## src/rtl/axis_bits_downsizer.sv

```systemverilog
// axis_bits_downsizer: splits wide stream beats into RATIO narrow subwords, LS subword first
module axis_bits_downsizer #(
  parameter int OUT_WIDTH = 32,
  parameter int RATIO     = 2,
  localparam int IN_WIDTH  = OUT_WIDTH * RATIO,
  localparam int CNT_WIDTH = $clog2(RATIO + 1),
  localparam int IDX_W     = $clog2(RATIO)
) (
  input  logic                 clk,
  input  logic                 rst_n,
  input  logic                 in_tvalid,
  output logic                 in_tready,
  input  logic [IN_WIDTH-1:0]  in_databits,
  input  logic [CNT_WIDTH-1:0] in_count,
  input  logic                 in_tlast,
  output logic                 out_tvalid,
  input  logic                 out_tready,
  output logic [OUT_WIDTH-1:0] out_databits,
  output logic                 out_tlast
);
  logic [IN_WIDTH-1:0]  buf_data_q, buf_data_d;
  logic [CNT_WIDTH-1:0] buf_cnt_q, buf_cnt_d;
  logic                 buf_valid_q, buf_valid_d;
  logic                 buf_last_q, buf_last_d;
  logic [IDX_W-1:0]     idx_q, idx_d;
  logic                 last_sub, accept, out_hs;
  logic [CNT_WIDTH-1:0] cnt_norm;

  assign last_sub     = CNT_WIDTH'(idx_q) == buf_cnt_q - CNT_WIDTH'(1);
  assign in_tready    = rst_n && (!buf_valid_q || (out_tready && last_sub));
  assign accept       = in_tvalid && in_tready;
  assign out_hs       = buf_valid_q && out_tready;
  assign cnt_norm     = (in_count == '0 || in_count > CNT_WIDTH'(RATIO)) ? CNT_WIDTH'(RATIO) : in_count;
  assign out_tvalid   = buf_valid_q;
  assign out_databits = buf_data_q[idx_q*OUT_WIDTH +: OUT_WIDTH];
  assign out_tlast    = buf_valid_q && buf_last_q && last_sub;

  // Advance through subwords on each output handshake; reload on accept, which may coincide with the last subword
  always_comb begin
    buf_data_d  = buf_data_q;
    buf_cnt_d   = buf_cnt_q;
    buf_last_d  = buf_last_q;
    buf_valid_d = buf_valid_q;
    idx_d       = idx_q;
    if (out_hs) begin
      buf_valid_d = !last_sub;
      idx_d       = last_sub ? '0 : idx_q + IDX_W'(1);
    end
    if (accept) begin
      buf_data_d  = in_databits;
      buf_cnt_d   = cnt_norm;
      buf_last_d  = in_tlast;
      buf_valid_d = 1'b1;
      idx_d       = '0;
    end
  end

  // Holding register state with asynchronous clear
  always_ff @(posedge clk or negedge rst_n) begin
    if (!rst_n) begin
      buf_data_q  <= '0;
      buf_cnt_q   <= CNT_WIDTH'(RATIO);
      buf_last_q  <= 1'b0;
      buf_valid_q <= 1'b0;
      idx_q       <= '0;
    end else begin
      buf_data_q  <= buf_data_d;
      buf_cnt_q   <= buf_cnt_d;
      buf_last_q  <= buf_last_d;
      buf_valid_q <= buf_valid_d;
      idx_q       <= idx_d;
    end
  end
endmodule

```

## config.mk

```make
export PLATFORM = ihp-sg13g2
export DESIGN_NAME = axis_bits_downsizer
export DESIGN_NICKNAME = d
export VERILOG_FILES = /design/src/rtl/axis_bits_downsizer.sv
export SDC_FILE = /design/constraint.sdc
export NUM_CORES = 1
export LEC_CHECK = 0
export BUFFER_PORTS_ARGS = -buffer_cell sg13g2_buf_2
export CAP_MARGIN = 5
export CELL_PAD_IN_SITES_DETAIL_PLACEMENT = 0
export CELL_PAD_IN_SITES_GLOBAL_PLACEMENT = 2
export CORE_MARGIN = 20
export CORE_UTILIZATION = 39
export DETAILED_ROUTE_END_ITERATION = 7
export GPL_TIMING_DRIVEN = 1
export HOLD_SLACK_MARGIN = 0.15
export PLACE_DENSITY_LB_ADDON = 0.25
export SETUP_SLACK_MARGIN = 0.1
export SLEW_MARGIN = 20
export SYNTH_ARGS = -nofsm -noshare
export SYNTH_HDL_FRONTEND = slang
export SYNTH_SLANG_ARGS = --single-unit
```

## constraint.sdc

```tcl
create_clock -name clk -period 2 [get_ports clk]
set_input_delay 0.2 -clock clk [delete_from_list [all_inputs] [get_ports clk]]
set_output_delay 0.2 -clock clk [all_outputs]
set_load 0.005 [all_outputs]
```

==> results of run 1 <==
## worst max-delay path by stage
stage	startpoint	endpoint	slack [ns]
floorplan	idx_q	buf_data_q[32]	0.89
global placement	rst_n	buf_data_q[33]	0.53
detailed placement	out_tready	buf_data_q[39]	0.50
CTS	idx_q	out_databits[26]	0.23
global route	idx_q	out_databits[21]	0.13
finish	idx_q	out_databits[25]	0.25
## state kept, by name, summed over array words and instances (netlist names)
name	count
buf_data_q	64
buf_last_q	1
buf_cnt_q	2
idx_q	1
out_tvalid	1
## tightest hold or removal path: cells and delay by family
| kind | cells | cell delay (ns) |
|---|---|---|
| AND/OR/NAND/NOR | 2 | 0.13 |
| AO/OA/AOI/OAI | 2 | 0.13 |
| buffers and inverters | 1 | 0.05 |
## where the power goes
part | switching [mW] | internal [mW] | total, mW
logic | 0.564 | 1.12 | 1.68
clock network | 0.380 | 0.618 | 0.999
registers | 0.237 | 2.80 | 3.04
## per-layer routing
metal	up-vias	track usage	wire length, microns
Metal1	1242	-	-
Metal2	1022	0.165	6720
Metal3	9	0.0959	4950
Metal4	0	0	31
Metal5	-	0	0
## stage by stage
stage | power, mW | util | instances
4_1_cts | 5.79 | 0.583 | 430
6_report | 5.72 | 0.583 | 430
2_1_floorplan | 4.07 | - | 211
5_1_grt | 6.01 | 0.583 | 430
3_3_place_gp | 4.67 | 0.469 | 332
3_5_place_dp | 4.68 | 0.469 | 332
## cell usage after synthesis (all sizes together)
cell type | count | area (sq um)
mux2 | 98 | 1780
dfrbpq | 69 | 3380
buf | 11 | 196
nand2 | 9 | 65.3
nor2b | 4 | 36.3
a21oi | 3 | 27.2
and2 | 3 | 27.2
o21ai | 3 | 27.2
a22oi | 2 | 21.7
and3 | 2 | 25.4
nor2 | 2 | 14.5
a221oi | 1 | 14.5
inv | 1 | 5.44
nand2b | 1 | 9.07
nand3 | 1 | 9.07
or2 | 1 | 9.07
## area by class of cell
type / instances / area, sq um
clock buffers: 17 / 392
clock inverters: 11 / 59.9
fillers: 719 / 5870
inverters: 1 / 5.44
multi-input cells: 130 / 2060
flip-flops and latches: 69 / 3380
repair buffers: 202 / 2290
## logic make-up after synthesis
family,Yosys count
and+or+nand+nor,23
DFF,69
muxes,98
AOI/OAI and AO/OA,9
buffers and inverters,12
==> results.toml, run 1 <==
[run_status]
status = "finished, violations left"
failed_checks = "fanout limit"

[worst_setup_path]
worst_path_largest_cell_delay_ns = 0.26
critical_path_required_ns = 1.80
crit_type = "reg2out"
arrival_ns = 1.55
r2r_cells = 7
end_kind = "primary output"
ff2ff_setup_slack_ns = 0.50
crit_chain = "buf_1 > buf_1 > buf_1 > mux2_1 > buf_2"
cp-start-kind = "flop"
cp_num_buf_inv = 4
cp_slowest_cell = "buf_1"
critPathMaxFanout = 8
reg2reg_from = "idx_q"
crit_top_cell = "buf_1"
r2r_end = "buf_data_q[9]"
cpLargestDelayFamily = "buffers and inverters"
crit_cells = 5

[yosys]
synth_seq_cells = 69
netlist_instances = 211
ys_seq_area_frac = 0.599
synthMuxAreaShare = 0.315
yosys.area_share.simple = 0.0347
synth_comb_area_leader = "multiplexers"
yosysWarnings = 1
synth_compound_gate_area_share = 0.0161
synth.distinct_cells = 18
syn_avg_cell_area_sq_um = 26.8
synth_xor_xnor_area_share = 0
syn-cell-area_sq_um = 5650
synth_nets = 282

[clocking]
clk-insertion-delay-late_ns = 0.33
ctsResizeCount = 0
hold_buffers = 70
h-tree-depth = 4
clockBufferDepth = 2
root_buffer = "buf_4"
cts_buffers = 17
clk_pin_slew_ns = 0.03
cts_tree = "built"
clock_sinks = 69
cts_setup_buffers = 0

[pwr]
max-vdd-ir-drop_mv = 5.92
pwr_density_cell_nw_per_um2 = 698
power.leakage_nw = 440

[timing]
drv_fanout = 1
holdWs_ns = 0.215
grt_setup_unrepaired = "no"
period_minus_slack_ns = 1.75
hold_viol_final = 0
setup_viol = 0
slew_violations = 0
max_freq_ghz = 0.572
maxSlewHeadroom = 0.901
fin_ws_ns = 0.253
worst_pin_slew_ns = 0.248
finalCritPeriodShare = 0.874
finClkSkew_ns = 0.00310
setup_tns_ns = 0

[final_layout]
nets = 492
final_cell_mix = "106 x buf_2, 98 x mux2_1, 70 x dlygate4sd3_1"
design_area_sq_um = 8200
diodes = 0
final_common_cell = "buf_2"
syn2layout_area_growth_pct = 45.1
drive_gt1_frac = 0.286

[floorplan]
ios = 106
initial_utilization = 0.402
num_rows = 31
num_tap_cells = 0
die_y_microns = 160
die_area_sq_um = 25700
fp.dieW_microns = 160
core_region_area_sq_um = 14100

[global_route]
first_global_vias = 2614
grt_overflow = 0
grt_max_degree = 17
grt_pass1_wl_microns = 17800
grt_usage = 0.0632
antenna_found_initial = 0

[min_path]
min_from = "in_count[1]"
hold_depth = 5
hold_path_class = "in2reg"
hold_path_end = "buf_cnt_q[0]"

[detailed_routing]
dr.pass1.iters = 4
wl_per_cell_microns = 27.2
wl_microns = 11700
antenna_left = 0
num_vias = 2273
drt-vias-per-instance = 5.29
dr.first_iter.drc_count = 61
drc = 0

[place]
port_buffers = 105
hpwl_microns = 8730
dp_slack_ns = 0.498
dpl_cell_area_sq_um = 6600
gp_congestion = 0.518

[flow_run]
drv_cap = 0
(Power assumes the default switching activity.)
==> run 2: changes to the inputs <==
--- a/config.mk
+++ b/config.mk
@@ -9,12 +9,12 @@
 export CAP_MARGIN = 5
 export CELL_PAD_IN_SITES_DETAIL_PLACEMENT = 0
 export CELL_PAD_IN_SITES_GLOBAL_PLACEMENT = 2
-export CORE_MARGIN = 20
 export CORE_UTILIZATION = 39
 export DETAILED_ROUTE_END_ITERATION = 7
 export GPL_TIMING_DRIVEN = 1
 export HOLD_SLACK_MARGIN = 0.15
 export PLACE_DENSITY_LB_ADDON = 0.25
+export RECOVER_POWER = 100
 export SETUP_SLACK_MARGIN = 0.1
 export SLEW_MARGIN = 20
 export SYNTH_ARGS = -nofsm -noshare
==> run 2 against run 1 <==
The flow still finishes with violations (fanout limit). Non-clock buffer count increased by 1. Count of clock-buffer cells in the layout did not move. Clock skew fell by 0.00071 ns. Flip-flop and latch count is the same. Global-route usage grew 0.068 points. Setup slack improved by 0.17 ns. Largest power group unchanged. Utilization shrank 0.43 points. Sequential power barely moved. Critical path depth is 1 lower. Largest cell class unchanged.
==> results.toml, run 2 (synthesized netlist as in run 1, its figures left out) <==
[worst_setup_path]
reg2reg_from = "idx_q"
crit_top_cell = "buf_1"
end_kind = "primary output"
r2r_cells = 6
crit_chain = "buf_1 > buf_1 > mux2_1 > buf_1"
arrival_ns = 1.38
cp-start-kind = "flop"
critPathMaxFanout = 8
cpLargestDelayFamily = "buffers and inverters"
critical_path_required_ns = 1.80
r2r_end = "buf_data_q[20]"
crit_type = "reg2out"
ff2ff_setup_slack_ns = 0.52
cp_num_buf_inv = 3
cp_slowest_cell = "dfrbpq_1"
worst_path_largest_cell_delay_ns = 0.28

[min_path]
hold_path_end = "buf_cnt_q[0]"
hold_path_class = "in2reg"
hold_depth = 5
min_from = "in_count[1]"

[clocking]
clk_pin_slew_ns = 0.03
cts_buffers = 17
root_buffer = "buf_4"
h-tree-depth = 4
clockBufferDepth = 2
clk-insertion-delay-late_ns = 0.33
cts_setup_buffers = 0
ctsResizeCount = 0
clock_sinks = 69
hold_buffers = 70
cts_tree = "built"

[timing]
finalCritPeriodShare = 0.788
finClkSkew_ns = 0.00240
worst_pin_slew_ns = 0.254
grt_setup_unrepaired = "no"
setup_viol = 0
hold_viol_final = 0
fin_ws_ns = 0.424
maxSlewHeadroom = 0.899
slew_violations = 0
drv_fanout = 1
max_freq_ghz = 0.635
period_minus_slack_ns = 1.58
setup_tns_ns = 0

[final_layout]
fill_cells = 720
largest_reg_flops = 64
multi_input_area_sq_um = 2060
final_common_cell = "mux2_1"
regMostFlops = "buf_data_q"
final_cell_mix = "98 x mux2_1, 70 x dlygate4sd3_1, 69 x dfrbpq_1, 69 x buf_2, 64 x buf_1"
diodes = 0
top_regs = "buf_data_q (64), buf_cnt_q (2)"
syn2layout_area_growth_pct = 44.1
regArea_sq_um = 3380
drive_gt1_frac = 0.200
nets = 493
finalNonFillerCells = 431

[floorplan]
die_y_microns = 155
num_rows = 31
fp.dieW_microns = 155
ios = 106
core_region_area_sq_um = 14100
initial_utilization = 0.402
num_tap_cells = 0
die_area_sq_um = 24100

[pwr]
pwr_density_cell_nw_per_um2 = 689
p_total_mw = 5.60
power.leakage_nw = 442
max-vdd-ir-drop_mv = 5.55

[place]
port_buffers = 105
dp_slack_ns = 0.537
hpwl_microns = 8190
gp_congestion = 0.520
dp.cells = 333

[global_route]
grt_max_degree = 17
first_global_vias = 2570
antenna_found_initial = 0
grt_usage = 0.0638
grt_overflow = 0
grt_pass1_wl_microns = 17000

[run_status]
status = "finished, violations left"
failed_checks = "fanout limit"

[detailed_routing]
wl_metal4_microns = 23
wl_per_cell_microns = 25.4
drt-vias-per-instance = 5.16
dr_wl_metal3_microns = 4400
num_vias = 2224
antenna_left = 0
wl_microns = 10900
drc = 0
dr.pass1.iters = 4
dr.first_iter.drc_count = 88
drt-metal2-wl_microns = 6520

[flow_run]
drv_cap = 0
## run 2: how the worst max path moves through the flow
| stage | from | to | cells after the start |
|---|---|---|---|
| 2_1_floorplan | idx_q | buf_data_q[32] | 7 |
| 3_3_place_gp | rst_n | buf_data_q[41] | 7 |
| 3_5_place_dp | idx_q | buf_data_q[0] | 6 |
| 4_1_cts | idx_q | out_databits[22] | 4 |
| 5_1_grt | idx_q | out_databits[22] | 4 |
| 6_report | idx_q | out_databits[22] | 4 |
## run 2: layout make-up
type / count / share of cell area
Clock inverter: 11 / 0.00736
Clock buffer: 17 / 0.0482
Sequential cell: 69 / 0.415
Multi-Input combinational cell: 130 / 0.254
Timing Repair Buffer: 203 / 0.275
Inverter: 1 / 0.000669
## run 2: tightest hold or removal path, cell delays in order
cell,delay (ns)
buf_2,0.05
nand2b_1,0.08
nor2_1,0.05
a22oi_1,0.07
a21oi_1,0.04
## run 2: metrics by stage
| stage | utilization | instance area, sq um | hold WS (ns) |
|---|---|---|---|
| 5_1_grt | 0.579 | 8140 | 0.187 |
| 4_1_cts | 0.583 | 8200 | 0.172 |
| 3_3_place_gp | 0.470 | 6610 | 0.308 |
| 3_5_place_dp | 0.470 | 6610 | 0.309 |
| 2_1_floorplan | - | 5650 | 0.284 |
| 6_report | 0.579 | 8140 | 0.184 |
## run 2: metal layers
layer	vias up	part of all wire	GRT usage
Metal1	1242	-	-
Metal2	972	0.60	0.168
Metal3	10	0.40	0.0954
Metal4	0	0.0021	0
Metal5	-	0	0
## run 2: where the power goes
part | internal (mW) | switching (mW)
Combinational | 1.02 | 0.534
Sequential | 2.80 | 0.241
Clock | 0.618 | 0.384
==> run 3: changes to the inputs <==
--- a/config.mk
+++ b/config.mk
@@ -5,11 +5,12 @@
 export SDC_FILE = /design/constraint.sdc
 export NUM_CORES = 1
 export LEC_CHECK = 0
+export ABC_AREA = 1
 export BUFFER_PORTS_ARGS = -buffer_cell sg13g2_buf_2
 export CAP_MARGIN = 5
 export CELL_PAD_IN_SITES_DETAIL_PLACEMENT = 0
 export CELL_PAD_IN_SITES_GLOBAL_PLACEMENT = 2
-export CORE_UTILIZATION = 39
+export CORE_UTILIZATION = 31
 export DETAILED_ROUTE_END_ITERATION = 7
 export GPL_TIMING_DRIVEN = 1
 export HOLD_SLACK_MARGIN = 0.15
==> constraint.sdc (replaced) <==
create_clock -name clk -period 1.27 [get_ports clk]
set_input_delay 0.127 -clock clk [delete_from_list [all_inputs] [get_ports clk]]
set_output_delay 0.127 -clock clk [all_outputs]
set_load 0.005 [all_outputs]
==> run 3 against run 2 <==
The run still ends with fanout limit unresolved. Utilization down 8.4 points. Clock skew is 0.0068 ns higher. Synthesized area increased by 8.5%. Via count is 45% higher. Sequential share of layout area down 5.7 points. Global-route usage rose by 0.30 points. Setup slack lost 0.38 ns. Register-to-register slack worse by 0.43 ns. Clock power grew to 2.7 times the previous value. Die area is 28% higher. Design area rose by 16%. Sequential power rose by 53%. Critical path type unchanged. Critical endpoint is now in_tready.
==> results.toml, run 3 <==
[run_status]
status = "finished, violations left"
failed_checks = "fanout limit"

[clocking]
clk-insertion-delay-late_ns = 0.30
cts_buffers = 17
cts_tree = "built"
clock_sinks = 69
h-tree-depth = 4
root_buffer = "buf_8"
clockBufferDepth = 2
clk_pin_slew_ns = 0.03

[place]
hpwl_microns = 11100
port_buffers = 105
gp_congestion = 0.507
dp.cells = 497

[timing]
period_minus_slack_ns = 1.23
maxSlewHeadroom = 0.917
finClkSkew_ns = 0.00923
finalCritPeriodShare = 0.966
grt_setup_unrepaired = "yes"
drv_fanout = 1
slew_violations = 0
holdWs_ns = 0.235
setup_viol = 0
hold_viol_final = 0
max_freq_ghz = 0.815
worst_pin_slew_ns = 0.207

[yosys]
yosysWarnings = 1
synthMuxAreaShare = 0.0948
synth_nets = 424
yosys.area_share.simple = 0.295
synth_xor_xnor_area_share = 0
netlist_instances = 353
yosysMostFrequentCell = "nand2_1"
syn_avg_cell_area_sq_um = 17.4
synth_largest_area_cell = "dfrbpq_1"
synth_comb_area_leader = "simple AND/OR/NAND/NOR gates"
netlist_top_cells_area = "dfrbpq_1 55%, nand2_1 17%, nand4_1 12%, mux2_1 9.5%, buf_1 2.6%"
synth_common_cells = "140 x nand2_1, 69 x dfrbpq_1, 66 x nand4_1"
yosys.area.top_type_share = 0.552
syn-cell-area_sq_um = 6130
ys.flop_type = "dfrbpq_1"
ys_seq_area_frac = 0.552
synth.distinct_cells = 15
synth_compound_gate_area_share = 0.00296
synth_seq_cells = 69

[worst_setup_path]
critical_path_required_ns = 1.14
reg2reg_from = "idx_q"
crit_cells = 10
worst_path_largest_cell_delay_ns = 0.20
r2r_cells = 11
crit_type = "reg2out"
cp-start-kind = "flop"
cp_slowest_cell = "dfrbpq_2"
cpLargestDelayFamily = "buffers and inverters"
cp_num_buf_inv = 5
ff2ff_setup_slack_ns = 0.09
critPathMaxFanout = 4
crit_chain = "inv_2 > nand3_1 > nand2_1 > nand2_2 > nand2_2 > buf_8 > buf_16 > buf_16 > and2_1 > buf_2"
arrival_ns = 1.10
end_kind = "primary output"
r2r_end = "buf_data_q[5]"

[global_route]
first_global_vias = 3559
antenna_found_initial = 0
grt_overflow = 0
grt_max_degree = 17
grt_usage = 0.0668
grt_pass1_wl_microns = 23200

[final_layout]
regMostFlops = "buf_data_q"
drive_gt1_frac = 0.216
largest_reg_flops = 64
syn2layout_area_growth_pct = 54.1
finalNonFillerCells = 601
final_common_cell = "nand2_1"
final_cell_mix = "138 x nand2_1, 96 x buf_2, 80 x buf_1"
diodes = 0
top_regs = "buf_data_q (64), buf_cnt_q (2)"
fin_util = 0.495
nets = 663

[pwr]
p_total_mw = 10.2
switching_power_mw = 2.37
clkPwrFrac = 0.265
switching_share = 0.232
p_int_mw = 7.87
max-vdd-ir-drop_mv = 19.8
combinationalPowerShare = 0.281
seqPwrFrac = 0.455
power.leakage_nw = 673
pwr_density_cell_nw_per_um2 = 1090

[flow_run]
drv_cap = 0

[floorplan]
die_y_microns = 176
num_rows = 36
core_region_area_sq_um = 19100
num_tap_cells = 0
fp.dieW_microns = 176
initial_utilization = 0.321
ios = 106
die_area_sq_um = 30800

[min_path]
hold_depth = 4
min_from = "rst_n"
hold_path_end = "buf_data_q[6]"
hold_path_class = "in2reg"

[detailed_routing]
num_vias = 3226
antenna_left = 0
wl_per_cell_microns = 24.8
wl_microns = 14900
drc = 0
drt-vias-per-instance = 5.37
dr.first_iter.drc_count = 125
dr.pass1.iters = 4
run 3: worst min-delay path, delay by kind of cell:
| kind | cells | cell delay, ns |
|---|---|---|
| buf+inv | 2 | 0.26 |
| simple gates | 2 | 0.10 |
run 3: area by class of cell:
class	instances	area, sq um
Inverter	1	7.26
Clock inverter	11	59.9
Sequential cell	69	3390
Fill cell	1146	9630
Timing Repair Buffer	255	2820
Clock buffer	17	749
Multi-Input combinational cell	248	2420
run 3: power groups by stage:
stage | sequential [mW] | combinational [mW] | clock (mW)
6_report | 4.66 | 2.87 | 2.71
5_1_grt | 4.74 | 3.22 | 2.86
4_1_cts | 4.67 | 3.02 | 2.77
3_5_place_dp | 4.68 | 2.56 | 0
3_3_place_gp | 4.66 | 2.56 | 0
2_1_floorplan | 4.58 | 1.51 | 0
run 3: stage by stage:
stage | TNS (ns) | cell area, sq um | setup slack (ns)
floorplan | 0 | 6130 | 0.219
global placement | 0 | 7340 | 0.126
detailed placement | 0 | 7340 | 0.108
CTS | 0 | 9480 | 0.0373
global route | -0.103 | 9440 | -0.0222
finish | 0 | 9440 | 0.0428
run 3: repair_timing:
item	CTS	global route
gates cloned	0	0
setup buffers	7	0
pin swaps	1	1
setup endpoints to repair	27	82
hold buffers	69	0
hold endpoints to repair	68	0
gates resized for setup	26	19
run 3: cell families after synthesis:
logic type | after synthesis
buffers and inverters | 36
flip-flops | 69
AND/OR/NAND/NOR | 214
AO/OA/AOI/OAI | 2
multiplexers | 32
run 3: how the worst max path moves through the flow:
stage / startpoint / endpoint / slack (ns)
after detailed placement: idx_q / out_databits[2] / 0.11
after CTS: idx_q / in_tready / 0.04
after floorplan: idx_q / buf_data_q[32] / 0.22
final: idx_q / in_tready / 0.04
after global placement: buf_cnt_q[1] / buf_data_q[61] / 0.13
after global routing: idx_q / in_tready / -0.02
run 3: routing by layer:
| metal | wire (microns) | global-route usage | vias up |
|---|---|---|---|
| Metal5 | 0 | 0 | - |
| Metal2 | 7790 | 0.164 | 1427 |
| Metal3 | 6900 | 0.109 | 36 |
| Metal4 | 203 | 0 | 0 |
| Metal1 | - | - | 1763 |
